`config.mk`:
```
export PLATFORM = ihp-sg13g2
export DESIGN_NAME = mem_port_arbiter
export DESIGN_NICKNAME = d
export VERILOG_FILES = /design/src/rtl/lc3b_types.sv /design/src/rtl/mem_port_arbiter.sv
export SDC_FILE = /design/constraint.sdc
export NUM_CORES = 1
export LEC_CHECK = 0
export BUFFER_PORTS_ARGS = -buffer_cell sg13g2_buf_4
export CAP_MARGIN = 15
export CORE_ASPECT_RATIO = 2
export CORE_MARGIN = 20
export CORE_UTILIZATION = 45
export CTS_BUF_LIST = sg13g2_buf_2
export CTS_CLUSTER_DIAMETER = 80
export DETAILED_ROUTE_END_ITERATION = 12
export GPL_TIMING_DRIVEN = 1
export PLACE_DENSITY = 0.8
export SYNTH_ARGS = -nofsm -noshare
export SYNTH_HDL_FRONTEND = slang
export SYNTH_SLANG_ARGS = --single-unit
```
`constraint.sdc`:
```
create_clock -name clk -period 2.85 [get_ports clk]
set_input_delay 0.57 -clock clk [delete_from_list [all_inputs] [get_ports clk]]
set_output_delay 0.57 -clock clk [all_outputs]
set_load 0.05 [all_outputs]
```
`src/rtl/lc3b_types.sv`:
```
// Shared LC-3b type definitions: the machine word, the two-bit byte
// mask, and the state encoding of the instruction/data memory-port arbiter.
package lc3b_types;

  // 16-bit machine word used for addresses and data.
  typedef logic [15:0] lc3b_word;

  // Byte enables for a 16-bit word: bit 1 is the high byte.
  typedef logic [1:0] lc3b_mem_wmask;

  // Arbiter state: free, or owned by fetch (I) or data (D) until the
  // memory acknowledges the access.
  typedef enum logic [1:0] {
    IDLE   = 2'b00,
    BUSY_I = 2'b01,
    BUSY_D = 2'b10
  } lc3b_arb_state;

endpackage : lc3b_types

```
`src/rtl/mem_port_arbiter.sv`:
```
// Two-requester arbiter sharing a single memory port between instruction
// fetch (I) and the memory stage (D). D wins ties, except that I is
// guaranteed a grant after STARVE_LIMIT consecutive D grants taken while I
// was waiting. Commands are registered at grant time and held until the
// memory responds. The response and read data are routed back
// combinationally to the owner.
module mem_port_arbiter
  import lc3b_types::*;
#(
  parameter int STARVE_LIMIT = 4
) (
  input  logic          clk,
  input  logic          rst_n,

  input  logic          i_read,
  input  lc3b_word      i_address,
  output lc3b_word      i_rdata,
  output logic          i_resp,

  input  logic          d_read,
  input  logic          d_write,
  input  lc3b_word      d_address,
  input  lc3b_word      d_wdata,
  input  lc3b_mem_wmask d_byte_enable,
  output lc3b_word      d_rdata,
  output logic          d_resp,

  output logic          pmem_read,
  output logic          pmem_write,
  output lc3b_word      pmem_address,
  output lc3b_word      pmem_wdata,
  output lc3b_mem_wmask pmem_byte_enable,
  input  lc3b_word      pmem_rdata,
  input  logic          pmem_resp
);

  // The counter only needs to reach STARVE_LIMIT, where it saturates.
  localparam int CW = (STARVE_LIMIT < 1) ? 1 : $clog2(STARVE_LIMIT + 1);
  localparam logic [CW-1:0] LIMIT_VAL = CW'(STARVE_LIMIT);

  lc3b_arb_state state_reg;
  logic [CW-1:0] starve_cnt_reg;

  logic d_req;
  logic limit_hit;
  logic grant_i;
  logic grant_d;

  // Grant decision, taken only while the port is free.
  always_comb begin
    d_req     = d_read | d_write;
    limit_hit = (starve_cnt_reg == LIMIT_VAL);
    grant_i   = 1'b0;
    grant_d   = 1'b0;
    if (state_reg == IDLE) begin
      grant_i = i_read & (~d_req | limit_hit);
      grant_d = d_req & ~grant_i;
    end
  end

  // Response routing: only the current owner sees the memory acknowledge;
  // read data is shared and passed through unregistered.
  always_comb begin
    i_resp  = (state_reg == BUSY_I) & pmem_resp;
    d_resp  = (state_reg == BUSY_D) & pmem_resp;
    i_rdata = pmem_rdata;
    d_rdata = pmem_rdata;
  end

  // Ownership FSM and registered memory command. Address, data and enables
  // stay at their last values once a transaction finishes; only the
  // read/write strobes drop.
  always_ff @(posedge clk or negedge rst_n) begin
    if (!rst_n) begin
      state_reg        <= IDLE;
      pmem_read        <= 1'b0;
      pmem_write       <= 1'b0;
      pmem_address     <= '0;
      pmem_wdata       <= '0;
      pmem_byte_enable <= '0;
    end else begin
      case (state_reg)
        IDLE: begin
          if (grant_i) begin
            state_reg        <= BUSY_I;
            pmem_read        <= 1'b1;
            pmem_write       <= 1'b0;
            pmem_address     <= i_address;
            pmem_wdata       <= '0;
            pmem_byte_enable <= 2'b11;
          end else if (grant_d) begin
            // A simultaneous read+write request is issued as a write only.
            state_reg        <= BUSY_D;
            pmem_read        <= d_read & ~d_write;
            pmem_write       <= d_write;
            pmem_address     <= d_address;
            pmem_wdata       <= d_wdata;
            pmem_byte_enable <= d_byte_enable;
          end
        end
        BUSY_I, BUSY_D: begin
          if (pmem_resp) begin
            state_reg  <= IDLE;
            pmem_read  <= 1'b0;
            pmem_write <= 1'b0;
          end
        end
        default: begin
          state_reg  <= IDLE;
          pmem_read  <= 1'b0;
          pmem_write <= 1'b0;
        end
      endcase
    end
  end

  // Starvation counter: counts consecutive D grants that overtook a waiting
  // fetch; any I grant, or a D grant with no fetch waiting, restarts it.
  always_ff @(posedge clk or negedge rst_n) begin
    if (!rst_n) begin
      starve_cnt_reg <= '0;
    end else if (grant_i) begin
      starve_cnt_reg <= '0;
    end else if (grant_d) begin
      if (!i_read) begin
        starve_cnt_reg <= '0;
      end else if (!limit_hit) begin
        starve_cnt_reg <= starve_cnt_reg + 1'b1;
      end
    end
  end

endmodule : mem_port_arbiter
```
# Word-level counts from Yosys, hierarchy flattened
# Cells that the tools add are included.
[totals] register_bits=41 elab_cells=53 in_bits=72 output_inout_bits=70
[op_classes] n_eq_ne=6 n_bitwise=10 muxes=23 add_sub_neg=1 reduce_logical=6
[ops] cell="16-bit two-way mux" count=4
[ops] cell="3-bit two-way mux" count=4
[ops] cell="2-bit two-way mux" count=5
[ops] cell="1-bit two-way mux" count=7
[ops] cell="2-bit AND reduction" count=3
[ops] cell="1-bit bitwise AND" count=5
[ops] cell="1-bit one-hot mux with 2 select lines" count=2
[ops] cell="2-bit one-hot mux with 2 select lines" count=1
[ops] cell="3-bit by 1-bit adder with 3-bit output (second input constant)" count=1
[ops] cell="3-bit equality test (second input constant)" count=1
[ops] cell="3-bit by 2-bit != test with 1-bit output (second input constant)" count=1
[ops] cell="3-bit != test (second input constant)" count=1
[ops] cell="1-bit inverter" count=3
[ops] cell="2-bit by 1-bit equality test with 1-bit output (second input constant)" count=1
[ops] cell="2-bit equality test (second input constant)" count=1
[ops] cell="2-bit logical NOT" count=1
[ops] cell="2-bit != test (second input constant)" count=1
[ops] cell="1-bit OR" count=2
[ops] cell="2-bit nonzero test" count=1
[ops] cell="2-bit OR reduction" count=1

# Depth between registers and ports, before layout
# Gate-level depths: netlist of the first run.
[depth] word_depth=10 depth_mapped=7 depth_no_buf=4

# Worst setup path before layout of the first run
# No wires, ideal clock.
[synth_path] kind="input to output" start="input pmem_resp" end="output i_resp" path_stages=2 setup_slack_ns=1.352 required_ns=2.280 arrival_ns=0.928 path_buffers=0 path_cell_list="nand2_1 -> nor2_1"
[synth_between] elab_chain_len=1
[synth_lines] item="from (decl)" line="mem_port_arbiter.sv:34" rtl="input logic pmem_resp"
[synth_lines] item="1-bit bitwise AND" line="mem_port_arbiter.sv:64" rtl="i_resp = (state_reg == BUSY_I) & pmem_resp;"
[synth_lines] item="to (decl)" line="mem_port_arbiter.sv:18" rtl="output logic i_resp,"
# Every way passes these cells.

# Worst setup path in the final report of the first run
[layout_path] start="input d_write" end="register pmem_wdata[3]"
[layout_between] elab_chain_len=9 word_cells_on_any_way=11 classes_between="mux: 3; bitwise: 6; reduce/logical: 2"
[layout_lines] item="from (decl)" line="mem_port_arbiter.sv:21" rtl="input logic d_write,"
[layout_lines] item="1-bit OR (*)" line="mem_port_arbiter.sv:51" rtl="d_req = d_read | d_write;"
[layout_lines] item="1-bit inverter" line="mem_port_arbiter.sv:56" rtl="grant_i = i_read & (~d_req | limit_hit);"
[layout_lines] item="1-bit OR" line="mem_port_arbiter.sv:56"
[layout_lines] item="1-bit bitwise AND" line="mem_port_arbiter.sv:56"
[layout_lines] item="1-bit inverter" line="mem_port_arbiter.sv:57" rtl="grant_d = d_req & ~grant_i;"
[layout_lines] item="1-bit bitwise AND" line="mem_port_arbiter.sv:57"
[layout_lines] item="1-bit two-way mux" line="mem_port_arbiter.sv:55" rtl="if (state_reg == IDLE) begin"
[layout_lines] item="2-bit nonzero test (no source line)"
[layout_lines] item="2-bit AND reduction (no source line)"
[layout_lines] item="to (signal assigned)" line="mem_port_arbiter.sv:97" rtl="pmem_wdata <= d_wdata;"
[layout_lines] item="to (decl)" line="mem_port_arbiter.sv:31" rtl="output lc3b_word pmem_wdata,"
# Every way passes the cells marked *; elsewhere a longest branch is shown, timed or not.
# A chain may end at the register's enable or synchronous reset.

==> reports/qor.csv, run 1 <==
stage,metric,value,unit
outcome,outcome,completed,
worst_hold_path,worst_hold_path.num_cells,2,
setup_path,crit_chain,buf_4 > or2_1 > o21ai_1 > buf_1 > buf_1 > nand2_1 > o21ai_1,
clock_network,clk_path_buf_depth,2,
pwr,power.clock.fraction,7.5,%
pwr,finalPower,2.63,mW
setup_path,timing.critical_path.slowest_cell_delay,300,ps
setup_path,worst-r2r-cell-count,7,
setup_path,critical_path_cell_count,7,
drt,drc,0,
worst_hold_path,hold_end,pmem_wdata[5],
setup_path,worstSetupStartpointType,input port,
die,core_area,8570,um^2
logic_synthesis,netlist.area_leader.share,49.9,%
drt,detailedRoute.firstIterationViolations,131,
pwr,power_per_cell_area,509,nW/um^2
die,floorplan.rows,34,
clock_network,htree_num_levels,3,
setup_path,cp-end-kind,flop,
sta,fmax,0.665,GHz
global_routing,global_route_wire_length_before_repair,13600,um
layout,count_of_inserted_antenna_diode_cells,0,
die,fp.dieH,174,um
setup_path,critical-path-top-delay-family,buffers and inverters,
clock_network,cts_tree,built,
layout,fraction_of_layout_cells_with_a_size_suffix_above_1,34.5,%
place,place.port_buffers,93,
setup_path,worst_r2r_setup_slack,1500,ps
pwr,netSwitchingFraction,38.0,%
clock_network,holdBufCountCts,0,
logic_synthesis,yosysTopAreaCell,sg13g2_dfrbpq_1,
logic_synthesis,synthMostInstantiatedCell,sg13g2_o21ai_1,
place,detailedPlace.worstSlack,1070,ps
logic_synthesis,ff_latch_count_synth,41,
die,dieWidth,107,um
setup_path,crit_type,input port to flop,
layout,synthToLayoutAreaGrowth,28.3,%
flow_run,cap_viol_max_count,0,
clock_network,numCtsBuffers,9,
sta,final_min_period_over_clock_period,52.7,%
layout,fill_cells,486,
logic_synthesis,yosys_most_used_dff,sg13g2_dfrbpq_1,
sta,timing_max_transition_violations_final,0,
die,top_level_ports,142,
setup_path,crit_path_top_delay_cell,sg13g2_o21ai_1,
pwr,sequentialPowerShare,47.2,%
clock_network,worstSkewPairLatency,260,ps
clock_network,root_buffer,sg13g2_buf_2,
worst_hold_path,class_of_the_tightest_hold_or_removal_check,flop to flop,
die,well_tap_count,0,
drt,wire_per_inst,26.2,um
worst_hold_path,holdCritStartpoint,pmem_wdata[5],
sta,timing.setup.tns,0,ps
pwr,vdd_drop_max,0.00343,V
sta,report.final.setup_viol,0,
layout,layout.cells.non_filler,342,
global_routing,first_global_vias,1939,
logic_synthesis,gate_count_post_synth,257,
sta,postLayoutSetupSlackWorst,1350,ps
die,initial_core_util,47.0,%
place,detailedPlacementHpwl,7560,um
logic_synthesis,largest_cells_by_area_after_synthesis,"sg13g2_dfrbpq_1, sg13g2_o21ai_1, sg13g2_buf_1",
clock_network,post-cts-setup-buffers,0,
sta,tightestPinTransition,351,ps
place,gp_congestion,0.524,
setup_path,cp_num_buf_inv,3,
drt,ant_nets,0,
sta,report.final.hold_viol_count,0,
setup_path,worst-path-max-fanout,8,
die,die_area,18600,um^2
logic_synthesis,synthesis.nets,329,
pwr,power_leakage,246,nW
global_routing,grt.total_usage,7.11,%
clock_network,clock_slew_at_reported_path_ffs,60,ps
global_routing,antenna_found_initial,0,
drt,via_count,1883,
drt,total_length_of_routed_wires,8970,um
drt,routed_via_density,5.51,
global_routing,pin_count_of_the_biggest_net_entering_global_routing,9,
pwr,int_pwr,1.63,mW
setup_path,worstPathArrival,1620,ps
layout,fin_nets,409,
pwr,power_switching,1.00,mW
logic_synthesis,synthesis.yosys.warnings,1,
logic_synthesis,synth.distinct_cells,26,
clock_network,clkSinkCount,41,
setup_path,worst_ep_required_time,2970,ps
sta,final.min_clock_period,1500,ps
logic_synthesis,synth-seq-area-share,49.9,%
clock_network,cts_repair_resize_count,0,
setup_path,crit-reg2reg-capture,pmem_address[12],
sta,slew_headroom,86.0,%
sta,max_fanout_violation_count,0,
setup_path,timing.rr.start,starve_cnt_reg[1],
sta,clock_skew_after_layout,8.90,ps
drt,detailedRoute.firstPassIterationCount,4,
logic_synthesis,syn_avg_cell_area,15.7,um^2
place,placedCellCount,326,
logic_synthesis,mappedNetlistArea,4030,um^2
sta,setup_repair_after_global_routing_missed_its_margin,false,
logic_synthesis,synth_common_cells,"sg13g2_o21ai_1, sg13g2_dfrbpq_1, sg13g2_buf_1, sg13g2_nand2_1, sg13g2_inv_1",
global_routing,grt_overflow,0,
pwr,p_comb_share,45.4,%
-- worst register-to-register path: cells and delay by family, from the launching register on --
kind,cells,stage delay (ps)
compound gates,3,320
buf+inv,3,600
simple gates,1,70
flops,1,250
-- stage by stage --
stage,hold WS [ps],util [%],area (um^2)
after floorplan,292,-,4030
after global placement,275,58.9,5050
after detailed placement,278,58.9,5050
after CTS,297,60.3,5170
after global routing,310,60.3,5170
final,292,60.3,5170
-- layout by cell type (no fill, tap or decap), types with 2 or more instances in the layout --
cell type / netlist / layout
sg13g2_or2_1: 2 / 2
sg13g2_nand2b_1: 2 / 2
sg13g2_o21ai_1: 50 / 50
sg13g2_nor2_2: 2 / 2
sg13g2_and3_1: 7 / 7
sg13g2_buf_2: 3 / 9
sg13g2_a22oi_1: 9 / 9
sg13g2_inv_1: 23 / 30
sg13g2_nor2_1: 5 / 5
sg13g2_buf_4: 7 / 93
sg13g2_a21oi_2: 11 / 11
sg13g2_dfrbpq_1: 41 / 41
sg13g2_nand2_1: 32 / 32
sg13g2_nor2b_1: 4 / 4
sg13g2_a21o_1: 3 / 3
sg13g2_a21oi_1: 9 / 9
sg13g2_and2_1: 2 / 2
sg13g2_buf_1: 32 / 24
-- area by class of cell --
| cell class | count | area [um^2] | share of cell area [%] |
|---|---|---|---|
| Sequential cell | 41 | 2010 | 38.9 |
| Timing Repair Buffer | 117 | 1520 | 29.5 |
| Multi-Input combinational cell | 145 | 1390 | 26.9 |
| Inverter | 23 | 125 | 2.42 |
| Clock inverter | 7 | 38.1 | 0.737 |
| Clock buffer | 9 | 81.6 | 1.58 |
-- kinds of logic after synthesis --
logic type      Yosys count  synth area share (%)
buf+inv                  71                  15.6
flops                    41                  49.9
xor+xnor                  1                 0.361
simple gates             61                  13.0
mux                       1                 0.496
compound gates           82                  20.6
-- power groups by stage --
stage	registers, mW	clock network [mW]	logic (mW)
floorplan	1.62	0	0.477
global placement	1.25	0	1.18
detailed placement	1.26	0	1.20
CTS	1.25	0.202	1.20
global route	1.26	0.224	1.28
finish	1.24	0.197	1.19
-- per-layer routing --
layer | track usage (%) | up-vias | wire, um
Metal1 | - | 1011 | -
Metal2 | 21.0 | 805 | 5430
Metal3 | 8.50 | 67 | 3110
Metal4 | 0.227 | 0 | 427
Metal5 | 0 | - | 0
-- worst max-delay path by stage --
stage / from / endpoint / slack (ps)
after CTS: d_write / pmem_wdata[3] / 1350
after detailed placement: d_write / pmem_address[13] / 1070
final: d_write / pmem_wdata[3] / 1350
after global routing: d_write / starve_cnt_reg[1] / 1280
after global placement: d_write / pmem_address[13] / 1120
after floorplan: pmem_resp / i_resp / 1350
(Power assumes the default switching activity.)
==> run 2, diff against run 1 <==
Clock period 2.85 ns to 1.5 ns, I/O delays scaled along.
==> reports/qor.csv, run 2 (same netlist as run 1, synthesis figures left out) <==
stage,metric,value,unit,change
setup_path,crit_chain,or2_2 > a21oi_2 > nand2_2 > buf_1 > o21ai_1,,
global_routing,first_global_vias,1884,,-2.8%
global_routing,grt_overflow,0,,unchanged
worst_hold_path,holdCritStartpoint,d_address[12],,
setup_path,crit_type,flop to flop,,
clock_network,numCtsBuffers,9,,unchanged
sta,final_min_period_over_clock_period,78.9,%,
layout,fraction_of_layout_cells_with_a_size_suffix_above_1,35.5,%,+0.96 points
setup_path,timing.critical_path.slowest_cell_delay,260,ps,-40 ps
place,detailedPlacementHpwl,7390,um,-2.2%
clock_network,worstSkewPairLatency,260,ps,about the same
sta,fmax,0.845,GHz,
drt,detailedRoute.firstPassIterationCount,4,,unchanged
flow_run,cap_viol_max_count,0,,unchanged
die,die_area,18600,um^2,unchanged
sta,report.final.hold_viol_count,0,,unchanged
setup_path,worst-path-max-fanout,8,,unchanged
drt,drc,0,,unchanged
sta,timing_max_transition_violations_final,0,,unchanged
sta,report.final.setup_viol,0,,unchanged
setup_path,worst_r2r_setup_slack,320,ps,-1180 ps
drt,via_count,1889,,+0.32%
sta,clock_skew_after_layout,15.7,ps,+6.75 ps
clock_network,cts_repair_resize_count,0,,unchanged
clock_network,post-cts-setup-buffers,0,,unchanged
sta,final.min_clock_period,1180,ps,
sta,max_fanout_violation_count,0,,unchanged
drt,wire_per_inst,25.9,um,-1.3%
setup_path,critical-path-top-delay-family,simple AND/OR/NAND/NOR gates,,
global_routing,grt.total_usage,6.94,%,-0.17 points
pwr,power_per_cell_area,965,nW/um^2,+90%
pwr,vdd_drop_max,0.00618,V,+80%
worst_hold_path,class_of_the_tightest_hold_or_removal_check,input port to flop,,
die,floorplan.rows,34,,unchanged
layout,final_common_cell,sg13g2_buf_4,,
global_routing,pin_count_of_the_biggest_net_entering_global_routing,9,,unchanged
die,initial_core_util,47.0,%,unchanged
clock_network,root_buffer,sg13g2_buf_2,,
outcome,outcome,completed,,
sta,slew_headroom,91.0,%,+5.0 points
die,core_area,8570,um^2,unchanged
die,fp.dieH,174,um,unchanged
clock_network,holdBufCountCts,0,,unchanged
layout,count_of_inserted_antenna_diode_cells,0,,unchanged
global_routing,antenna_found_initial,0,,unchanged
setup_path,worst-r2r-cell-count,5,,-2
die,well_tap_count,0,,unchanged
setup_path,worstSetupStartpointType,flop,,
drt,ant_nets,0,,unchanged
drt,routed_via_density,5.49,,-0.26%
pwr,power_leakage,247,nW,+0.20%
place,place.port_buffers,93,,unchanged
layout,layout.core_utilization,60.5,%,+0.25 points
setup_path,cp_num_buf_inv,1,,-2
setup_path,critical_path_cell_count,5,,-2
setup_path,worstPathArrival,1310,ps,-310 ps
layout,synthToLayoutAreaGrowth,28.9,%,
setup_path,timing.rr.start,state_reg[0],,
layout,most_used_cells_in_the_layout_excluding_fill_and_tap_cells,"sg13g2_buf_4, sg13g2_o21ai_1, sg13g2_dfrbpq_1",,
setup_path,worstSetupStartpoint,state_reg[0],,
clock_network,clkSinkCount,41,,unchanged
sta,tightestPinTransition,226,ps,-125 ps
clock_network,clock_slew_at_reported_path_ffs,80,ps,+20 ps
clock_network,clk_path_buf_depth,2,,unchanged
drt,detailedRoute.firstIterationViolations,143,,+9.2%
setup_path,crit_path_top_delay_cell,sg13g2_dfrbpq_1,,
die,top_level_ports,142,,unchanged
die,dieWidth,107,um,unchanged
setup_path,crit-reg2reg-capture,pmem_wdata[10],,
setup_path,worst_ep_required_time,1620,ps,-1350 ps
setup_path,cp-end-kind,flop,,
global_routing,global_route_wire_length_before_repair,13400,um,-1.7%
sta,timing.setup.tns,0,ps,unchanged
sta,setup_repair_after_global_routing_missed_its_margin,false,,
layout,fin_nets,411,,+0.49%
drt,total_length_of_routed_wires,8910,um,-0.70%
clock_network,htree_num_levels,3,,unchanged
clock_network,cts_tree,built,,
place,gp_congestion,0.525,,+0.27%
setup_path,worstSetupEndpoint,pmem_wdata[10],,
run 2: worst register-to-register path: stages (launching register included):
cell and delay (ps):
sg13g2_dfrbpq_1 260, sg13g2_or2_2 200, sg13g2_a21oi_2 140, sg13g2_nand2_2 170, sg13g2_buf_1 180, sg13g2_o21ai_1 110
run 2: through the flow:
stage / instance area (um^2) / worst slack (ps) / power (mW) / cells / hold WS, ps
finish: 5190 / 317 / 5.01 / 344 / 208
global route: 5190 / 208 / 5.27 / 344 / 179
CTS: 5190 / 313 / 5.05 / 344 / 197
detailed placement: 5070 / 186 / 4.68 / 328 / 278
global placement: 5070 / 174 / 4.65 / 328 / 275
floorplan: 4030 / 533 / 3.98 / 257 / 292
run 2: power by group:
group / switching [mW] / internal, mW / total [mW]
clock: 0.243 / 0.133 / 0.376
sequential: 0.202 / 2.16 / 2.37
combinational: 1.45 / 0.815 / 2.27
total: 1.90 / 3.11 / 5.01
run 2: area by class of cell:
class	instances	area, um^2
inverters	23	125
fillers	478	3390
repair buffers	119	1550
multi-input cells	145	1390
clock inverters	7	38.1
clock buffers	9	81.6
flip-flops and latches	41	2010
run 2: how the worst min path moves through the flow:
stage / end / slack, ps / cells past startpoint
final: pmem_address[12] / 210 / 3
after global routing: pmem_address[14] / 180 / 3
after floorplan: starve_cnt_reg[2] / 290 / 2
after global placement: pmem_byte_enable[1] / 270 / 2
after CTS: pmem_address[12] / 200 / 3
after detailed placement: pmem_wdata[9] / 280 / 2
run 2: routing by layer:
layer   wire length, um  track usage, %  up-vias
Metal5                3               0        -
Metal4              205          0.0756        2
Metal3             3130            8.56       52
Metal2             5570            20.3      822
Metal1                -               -     1013
==> run 3, diff against run 2 <==
Clock period 1.5 ns to 1.2 ns, I/O delays scaled along.
==> reports/qor.csv, run 3 (same netlist as run 1, synthesis figures left out) <==
stage,metric,value,unit,change
die,initial_core_util,47.0,%,unchanged
die,die_area,18600,um^2,unchanged
clock_network,htree_num_levels,3,,unchanged
setup_path,worst_ep_required_time,960,ps,-660 ps
sta,report.final.setup_viol,0,,unchanged
drt,wire_per_inst,26.3,um,+1.7%
sta,clock_skew_after_layout,9.40,ps,-6.25 ps
layout,fill_cells,473,,-1.0%
clock_network,clkSinkCount,41,,unchanged
die,floorplan.rows,34,,unchanged
place,place.port_buffers,93,,unchanged
sta,report.final.hold_viol_count,0,,unchanged
layout,synthToLayoutAreaGrowth,31.0,%,
setup_path,crit_type,flop to output port,,
clock_network,numCtsBuffers,9,,unchanged
clock_network,cts_tree,built,,
setup_path,crit_chain,buf_2 > nor2b_1 > and2_1 > buf_4,,
die,top_level_ports,142,,unchanged
drt,route.top_layer_used,Metal5,,
clock_network,holdBufCountCts,0,,unchanged
setup_path,worst-path-max-fanout,5,,-3
sta,fmax,0.904,GHz,
global_routing,pin_count_of_the_biggest_net_entering_global_routing,9,,unchanged
die,dieWidth,107,um,unchanged
layout,multiInputGateArea,1390,um^2,unchanged
global_routing,antenna_found_initial,0,,unchanged
drt,ant_nets,0,,unchanged
clock_network,post-cts-setup-buffers,0,,unchanged
global_routing,grt_overflow,0,,unchanged
drt,routed_via_density,5.56,,+1.3%
global_routing,first_global_vias,1903,,+1.0%
layout,ff_latch_area,2010,um^2,about the same
pwr,finalPower,6.34,mW,+27%
clock_network,clock_slew_at_reported_path_ffs,70,ps,about the same
drt,drc,0,,unchanged
drt,detailedRoute.firstPassIterationCount,4,,unchanged
drt,wl_metal3,3130,um,+0.13%
layout,fraction_of_layout_cells_with_a_size_suffix_above_1,36.1,%,+0.61 points
global_routing,grt.total_usage,7.10,%,+0.16 points
layout,layout.core_utilization,61.5,%,+0.97 points
setup_path,worstSetupStartpointType,flop,,
sta,postLayoutSetupSlackWorst,93.2,ps,-223 ps
drt,metal4WireLength,372,um,+81%
flow_run,cap_viol_max_count,0,,unchanged
worst_hold_path,class_of_the_tightest_hold_or_removal_check,input port to flop,,
layout,fin_nets,419,,+1.9%
drt,via_count,1958,,+3.7%
global_routing,global_route_wire_length_before_repair,13700,um,+2.2%
setup_path,cp_num_buf_inv,2,,+1
sta,final_min_period_over_clock_period,92.2,%,
place,gp_congestion,0.524,,-0.19%
sta,timing.setup.tns,0,ps,unchanged
outcome,outcome,completed,,
drt,detailedRoute.firstIterationViolations,102,,-29%
sta,max_fanout_violation_count,0,,unchanged
place,detailedPlacementHpwl,7920,um,+7.2%
clock_network,root_buffer,sg13g2_buf_2,,
drt,total_length_of_routed_wires,9270,um,+4.1%
layout,final_common_cell,sg13g2_buf_4,,
sta,timing_max_transition_violations_final,0,,unchanged
sta,tightestPinTransition,234,ps,+8.06 ps
setup_path,crit_path_top_delay_cell,sg13g2_dfrbpq_2,,
die,well_tap_count,0,,unchanged
die,fp.dieH,174,um,unchanged
drt,wl_metal2,5760,um,+3.5%
pwr,vdd_drop_max,0.00906,V,+47%
layout,count_of_inserted_antenna_diode_cells,0,,unchanged
setup_path,timing.critical_path.slowest_cell_delay,210,ps,-50 ps
layout,most_used_cells_in_the_layout_excluding_fill_and_tap_cells,"sg13g2_buf_4, sg13g2_o21ai_1, sg13g2_dfrbpq_1",,
clock_network,cts_repair_resize_count,0,,unchanged
pwr,power_per_cell_area,1200,nW/um^2,+25%
sta,fin_hold_ws,152,ps,-55.9 ps
clock_network,worstSkewPairLatency,250,ps,about the same
sta,final.min_clock_period,1110,ps,
setup_path,worstPathArrival,870,ps,-440 ps
sta,slew_headroom,90.7,%,-0.32 points
pwr,power_leakage,242,nW,-1.9%
clock_network,clk_path_buf_depth,2,,unchanged
place,detailedPlace.worstSlack,36.1,ps,-150 ps
setup_path,cp-end-kind,output port,,
sta,setup_repair_after_global_routing_missed_its_margin,false,,
die,core_area,8570,um^2,unchanged
setup_path,critical-path-top-delay-family,flip-flops,,
-- run 3: cell count changes in the layout (fill, tap and decap cells not counted) --
cell             delta
sg13g2_buf_1        +4
sg13g2_buf_2        +1
sg13g2_buf_4        +3
sg13g2_dfrbpq_1     -1
sg13g2_dfrbpq_2     +1
-- run 3: routing by layer --
layer | up-vias | GRT usage (%)
Metal5 | - | 0
Metal4 | 2 | 0.151
Metal3 | 67 | 8.16
Metal2 | 858 | 21.4
Metal1 | 1031 | -
-- run 3: worst reg2reg max path, stage by stage, from the launching register on --
cell and delay, ps:
sg13g2_dfrbpq_1 250, sg13g2_nor2_1 70, sg13g2_a22oi_1 130, sg13g2_buf_2 160
sg13g2_nand2_2 120, sg13g2_buf_4 130, sg13g2_o21ai_1 110
-- run 3: worst paths after layout --
kind	startpoint	slack (ps)	cells past startpoint	end
setup / recovery	state_reg[1]	90	4	d_resp
hold / removal	d_wdata[0]	150	3	pmem_wdata[0]
setup reg to reg	starve_cnt_reg[1]	120	6	pmem_wdata[7]
hold reg to reg	pmem_address[15]	300	2	pmem_address[15]
max in group asynchronous	rst_n	710	2	pmem_address[5]
min in group asynchronous	rst_n	190	1	pmem_wdata[14]
-- run 3: layout make-up --
type	count	area share (%)
flip-flops and latches	41	38.1
multi-input cells	145	26.4
inverters	23	2.37
clock inverters	7	0.723
repair buffers	127	30.9
clock buffers	9	1.55
-- run 3: power breakdown --
group	switching [mW]	internal, mW
Combinational	1.87	1.06
Sequential	0.239	2.71
Clock	0.301	0.166
-- run 3: stage by stage --
step / instance area, um^2 / std cells
6_report: 5270 / 352
5_1_grt: 5270 / 352
4_1_cts: 5270 / 352
3_5_place_dp: 5150 / 336
3_3_place_gp: 5150 / 336
2_1_floorplan: 4030 / 257
